$ cat config.mk
export PLATFORM = asap7
export DESIGN_NAME = pc_fetch_stage
export DESIGN_NICKNAME = d
export VERILOG_FILES = /design/src/rtl/pc_fetch_stage.sv
export SDC_FILE = /design/constraint.sdc
export NUM_CORES = 1
export LEC_CHECK = 0
export ABC_AREA = 0
export BUFFER_PORTS_ARGS = -buffer_cell BUFx2_ASAP7_75t_R
export CAP_MARGIN = 20
export CORE_ASPECT_RATIO = 0.8
export CORE_UTILIZATION = 40
export CORNER = BC
export DETAILED_ROUTE_END_ITERATION = 12
export SLEW_MARGIN = 15
export SYNTH_ARGS = -nofsm -noshare
export SYNTH_HDL_FRONTEND = slang
export SYNTH_SLANG_ARGS = --single-unit
$ cat constraint.sdc
# times in ps, capacitances in fF
create_clock -name clk -period 400 [get_ports clk]
set_input_delay 80 -clock clk [delete_from_list [all_inputs] [get_ports clk]]
set_output_delay 80 -clock clk [all_outputs]
set_load 10 [all_outputs]
$ cat src/rtl/pc_fetch_stage.sv
// pc_fetch_stage: instruction fetch stage with PC register, one-entry skid
// buffer, IF/ID pipeline register and redirect (branch/jump) handling.
// The FSM tracks whether a memory request is live (FETCH), whether an
// outstanding response must be thrown away after a redirect (DROP), and
// whether a fetched word is parked in the skid buffer behind a stall (HOLD).
module pc_fetch_stage #(
  parameter logic [31:0] RESET_PC = 32'h0000_0000
) (
  input  logic        clk,
  input  logic        reset,
  input  logic        stall,
  input  logic        branch_taken,
  input  logic [31:0] branch_target,
  input  logic        jump,
  input  logic [31:0] jump_target,
  output logic        imem_req,
  output logic [31:0] imem_addr,
  input  logic        imem_ready,
  input  logic [31:0] imem_rdata,
  output logic        if_valid,
  output logic [31:0] if_pc,
  output logic [31:0] if_pc_plus4,
  output logic [31:0] if_instr,
  output logic        misaligned
);

  typedef enum logic [1:0] {
    ST_IDLE  = 2'd0,
    ST_FETCH = 2'd1,
    ST_DROP  = 2'd2,
    ST_HOLD  = 2'd3
  } state_t;

  state_t      state_r;
  state_t      state_next_s;
  logic        imem_req_r;
  logic        req_next_s;

  logic [31:0] pc_r;
  logic [31:0] pc_next_s;
  logic [31:0] pc_plus4_s;
  logic        misaligned_r;

  logic        redirect_s;
  logic [31:0] raw_target_s;
  logic [31:0] target_s;
  logic        target_misaligned_s;

  logic        if_valid_r;
  logic [31:0] if_pc_r;
  logic [31:0] if_pc_plus4_r;
  logic [31:0] if_instr_r;

  logic        skid_valid_r;
  logic [31:0] skid_pc_r;
  logic [31:0] skid_instr_r;

  logic        ifid_load_s;
  logic        ifid_clear_s;
  logic        ifid_from_skid_s;
  logic        ifid_valid_in_s;
  logic [31:0] ifid_pc_in_s;
  logic [31:0] ifid_instr_in_s;
  logic        skid_load_s;
  logic        skid_clear_s;

  assign redirect_s = branch_taken | jump;
  assign pc_plus4_s = pc_r + 32'd4;

  // Redirect target selection: branch wins over jump, low bits are forced to zero
  always_comb begin
    if (branch_taken) begin
      raw_target_s = branch_target;
    end else begin
      raw_target_s = jump_target;
    end
    target_s            = {raw_target_s[31:2], 2'b00};
    target_misaligned_s = |raw_target_s[1:0];
  end

  // State register together with the fetch request it implies
  always_ff @(posedge clk) begin
    if (reset) begin
      state_r    <= ST_IDLE;
      imem_req_r <= 1'b0;
    end else begin
      state_r    <= state_next_s;
      imem_req_r <= req_next_s;
    end
  end

  // Next-state logic
  always_comb begin
    state_next_s = state_r;
    case (state_r)
      ST_IDLE: begin
        state_next_s = ST_FETCH;
      end
      ST_FETCH: begin
        if (redirect_s) begin
          // A still-pending response belongs to the old stream and must be dropped
          if (imem_ready) begin
            state_next_s = ST_FETCH;
          end else begin
            state_next_s = ST_DROP;
          end
        end else if (imem_ready && stall) begin
          state_next_s = ST_HOLD;
        end else begin
          state_next_s = ST_FETCH;
        end
      end
      ST_DROP: begin
        if (imem_ready) begin
          state_next_s = ST_FETCH;
        end else begin
          state_next_s = ST_DROP;
        end
      end
      ST_HOLD: begin
        if (redirect_s || !stall) begin
          state_next_s = ST_FETCH;
        end else begin
          state_next_s = ST_HOLD;
        end
      end
      default: begin
        state_next_s = ST_IDLE;
      end
    endcase
  end

  // Output and datapath control decoded from state and inputs
  always_comb begin
    req_next_s       = (state_next_s == ST_FETCH) || (state_next_s == ST_DROP);
    pc_next_s        = pc_r;
    ifid_load_s      = 1'b0;
    ifid_clear_s     = 1'b0;
    ifid_from_skid_s = 1'b0;
    skid_load_s      = 1'b0;
    skid_clear_s     = 1'b0;
    if (redirect_s) begin
      // Flush applies even under stall: the held instruction is on the wrong path
      pc_next_s    = target_s;
      ifid_clear_s = 1'b1;
      skid_clear_s = 1'b1;
    end else begin
      case (state_r)
        ST_FETCH: begin
          if (imem_ready) begin
            pc_next_s = pc_plus4_s;
            if (stall) begin
              skid_load_s = 1'b1;
            end else begin
              ifid_load_s = 1'b1;
            end
          end else if (!stall) begin
            // Decode consumed the current entry and nothing new arrived
            ifid_clear_s = 1'b1;
          end else begin
            ifid_clear_s = 1'b0;
          end
        end
        ST_HOLD: begin
          if (!stall) begin
            ifid_load_s      = 1'b1;
            ifid_from_skid_s = 1'b1;
            skid_clear_s     = 1'b1;
          end else begin
            ifid_load_s = 1'b0;
          end
        end
        ST_DROP: begin
          if (!stall) begin
            ifid_clear_s = 1'b1;
          end else begin
            ifid_clear_s = 1'b0;
          end
        end
        ST_IDLE: begin
          ifid_clear_s = 1'b0;
        end
        default: begin
          ifid_clear_s = 1'b1;
        end
      endcase
    end
  end

  // Source mux feeding the IF/ID register: fresh memory word or skid entry
  always_comb begin
    if (ifid_from_skid_s) begin
      ifid_valid_in_s = skid_valid_r;
      ifid_pc_in_s    = skid_pc_r;
      ifid_instr_in_s = skid_instr_r;
    end else begin
      ifid_valid_in_s = 1'b1;
      ifid_pc_in_s    = pc_r;
      ifid_instr_in_s = imem_rdata;
    end
  end

  // PC register and sticky misaligned-target flag
  always_ff @(posedge clk) begin
    if (reset) begin
      pc_r         <= RESET_PC;
      misaligned_r <= 1'b0;
    end else begin
      pc_r <= pc_next_s;
      if (redirect_s && target_misaligned_s) begin
        misaligned_r <= 1'b1;
      end
    end
  end

  // IF/ID pipeline register; pc+4 is registered alongside the pc
  always_ff @(posedge clk) begin
    if (reset) begin
      if_valid_r    <= 1'b0;
      if_pc_r       <= 32'h0000_0000;
      if_pc_plus4_r <= 32'h0000_0000;
      if_instr_r    <= 32'h0000_0000;
    end else if (ifid_clear_s) begin
      if_valid_r <= 1'b0;
    end else if (ifid_load_s) begin
      if_valid_r    <= ifid_valid_in_s;
      if_pc_r       <= ifid_pc_in_s;
      if_pc_plus4_r <= ifid_pc_in_s + 32'd4;
      if_instr_r    <= ifid_instr_in_s;
    end
  end

  // One-entry skid buffer catching a word that arrives while decode stalls
  always_ff @(posedge clk) begin
    if (reset) begin
      skid_valid_r <= 1'b0;
      skid_pc_r    <= 32'h0000_0000;
      skid_instr_r <= 32'h0000_0000;
    end else if (skid_clear_s) begin
      skid_valid_r <= 1'b0;
    end else if (skid_load_s) begin
      skid_valid_r <= 1'b1;
      skid_pc_r    <= pc_r;
      skid_instr_r <= imem_rdata;
    end
  end

  assign imem_req    = imem_req_r;
  assign imem_addr   = pc_r;
  assign if_valid    = if_valid_r;
  assign if_pc       = if_pc_r;
  assign if_pc_plus4 = if_pc_plus4_r;
  assign if_instr    = if_instr_r;
  assign misaligned  = misaligned_r;

endmodule

==> qor.yml <==
regArea_um2: 55.4
antenna_cells: 0
areaGrowthSynthToFinish_pct: 16.0
drt_iter0_drc: 344
pre_cts_ws_ps: 47.3
fin_nets: 1458
ir_drop_v: 0.00398
ys_types: 37
power.leakage_nw: 112
start_util: 0.404
path_cells: "OR5x2, BUFx3, NAND3x1, AO22x1, NOR2x1, AO21x1, OA211x2"
wire_per_inst_um: 2.53
tns_ps: 0
setup_ws_ps: 81.8
viasPerCell: 7.74
worstPathRequired_ps: 456
ys_ff_latch: 190
core_area_um2: 375
place_congestion: 0.565
insertion_delay_ps: 62
fin_crit_ps: 318
netlist_area_um2: 151
ios: 233
ys_seq_area_frac: 0.366
synthCells: 1186
drtAntennaViolNets: 0
holdWs_ps: 35.0
cap_violations: 0
fin_area_um2: 176
avgSynthCellArea_um2: 0.128
yosys.area.top_type: "DFFHQNx1"
power_density_mw_per_mm2: 10700
crit_path_top_delay_cell: "DFFHQNx1"
die_x_um: 23.8
fin_crit_sh: 0.796
grt_pass1_wl_mm: 5.70
rsz0062_at_grt: "no"
drc: 0
grt_start_max_net_pins: 65
crit_type: "reg2reg"
path_max_fanout: 22
hold_path_class: "in2reg"
grt.total_usage: 0.0973
die_h_um: 19.4
hold_viol_final: 0
hpwl_mm: 2.76
num-fill-cells: 1928
clock_path_buffers: 2
clock-sinks: 190
ys_top_cells_by_area: "DFFHQNx1 37%, OA211x2 12%, NAND2x1 9.0%"
dpl_cell_area_um2: 167
postCtsSetupRepairBufs: 0
grt_pass1_vias: 10281
synth_top_area_share: 0.366
slew_headroom: 0.659
cts_tree: "built"
fmax_mhz: 3140
endpoint_kind: "flip-flop"
portBuffers: 226
cts_buffers: 17
die-area_um2: 461
ys_warn_count: 1
multi_input_area_um2: 82.1
tightest_slew_ps: 109
synth_top_flop_cell: "DFFHQNx1"
slowest_delay_ps: 59
vias: 11587
skew_ps: 6.82
slew_viol_final: 0
rows: 64
cp-start-kind: "flip-flop"
status: "completed"
routed_wl_mm: 3.79
gr-total-overflow: 0
async_flop_share: 0
cts_resized: 0
drt-pass1-iter-count: 4
clk_pin_slew_worst_paths_ps: 14
ctsHtreeMaxLevel: 4
drive_gt1_frac: 0.421
root_buffer: "BUFx8"
final-setup-viol-count: 0
holdBufCountCts: 0
worstPathArrival_ps: 374
[path summary, 6_finish.rpt]
kind | cells after the start | startpoint | slack, ps | to
min | 3 | branch_target[20] | 35 | imem_addr[20]
min reg2reg | 1 | if_instr[21] | 40 | if_instr[21]
max reg2reg | 7 | state_r[0] | 82 | if_pc_plus4[30]
max | 7 | state_r[0] | 82 | if_pc_plus4[30]
[layer usage]
layer / GRT usage / up-vias / wire length (um)
M1: - / 4466 / -
M6: 0 / 0 / 0
M2: 0.261 / 6221 / 1710
M4: 0.0348 / 166 / 385
M7: 0 / - / 0
M3: 0.158 / 734 / 1550
M5: 0.0284 / 0 / 146
[worst max-delay path: cells and delay by family, from the launching register on]
kind / cells / cell delay (ps)
simple gates: 3 / 116
buf+inv: 1 / 30
flops: 1 / 59
compound gates: 3 / 97
[report_power, final]
group / internal (W) / switching, W
Clock: 0.000482 / 0.000348
Sequential: 0.000748 / 0.0000256
Combinational: 0.000113 / 0.000170
Total: 0.00134 / 0.000543
[cell type report]
class / instances / share of cell area
Clock buffer: 20 / 0.0359
Clock inverter: 12 / 0.0149
Multi-Input combinational cell: 750 / 0.468
Tap cell: 128 / 0.0212
Sequential cell: 190 / 0.315
Inverter: 145 / 0.0362
Tie cell: 6 / 0.00149
Timing Repair Buffer: 246 / 0.107
[synthesized netlist by cell type, types with 2 or more instances]
cell	number
XOR2x2	3
NAND3x1	4
AOI211x1	39
AO22x1	5
AO222x2	2
OA21x2	42
BUFx2	94
AND3x1	15
AOI221x1	3
AND2x2	42
NOR3x1	7
AO32x1	2
INVx1	145
AO21x1	61
BUFx3	3
AOI21x1	20
OA31x2	7
OR5x1	7
DFFHQNx1	190
OA211x2	156
NOR2x1	16
AOI22x1	11
AO211x2	2
AO221x1	13
XNOR2x2	21
OR2x2	19
NAND2x1	156
AND5x1	2
OR3x1	44
AND4x1	4
OR4x1	29
OAI21x1	16
BUFx6f	2
[sequential cells by signal, summed over array words and instances, names as in the netlist]
name,count
state_r,2
imem_addr,30
skid_pc_r,30
if_valid,1
skid_valid_r,1
if_pc_plus4,30
skid_instr_r,32
if_pc,30
misaligned,1
if_instr,32
imem_req,1
[per-stage QoR]
stage	utilization	power, W	std cells
final	0.468	0.00189	1497
after global routing	0.468	0.00193	1497
after CTS	0.468	0.00190	1497
after detailed placement	0.445	0.00108	1465
after global placement	0.445	0.00108	1465
after floorplan	-	0.00101	1191
[cell usage in the layout (no fill, tap or decap), types with 16 or more instances in the layout]
master | netlist | layout
BUFx2 | 94 | 226
DFFHQNx1 | 190 | 190
NAND2x1 | 156 | 156
OA211x2 | 156 | 156
INVx1 | 145 | 144
AO21x1 | 61 | 60
OR3x1 | 44 | 44
AND2x2 | 42 | 42
OA21x2 | 42 | 42
AOI211x1 | 39 | 39
OR4x1 | 29 | 29
XNOR2x2 | 21 | 21
AOI21x1 | 20 | 20
OR2x2 | 19 | 18
NOR2x1 | 16 | 16
OAI21x1 | 16 | 16
BUFx16f | 0 | 16
[cell families after synthesis]
group,count (synthesis),synth area share
other cells,1,0.000289
flops,190,0.366
simple gates,345,0.210
xor+xnor,24,0.0254
buf+inv,245,0.0916
compound gates,381,0.307
Power figures use the tool's default switching activity.
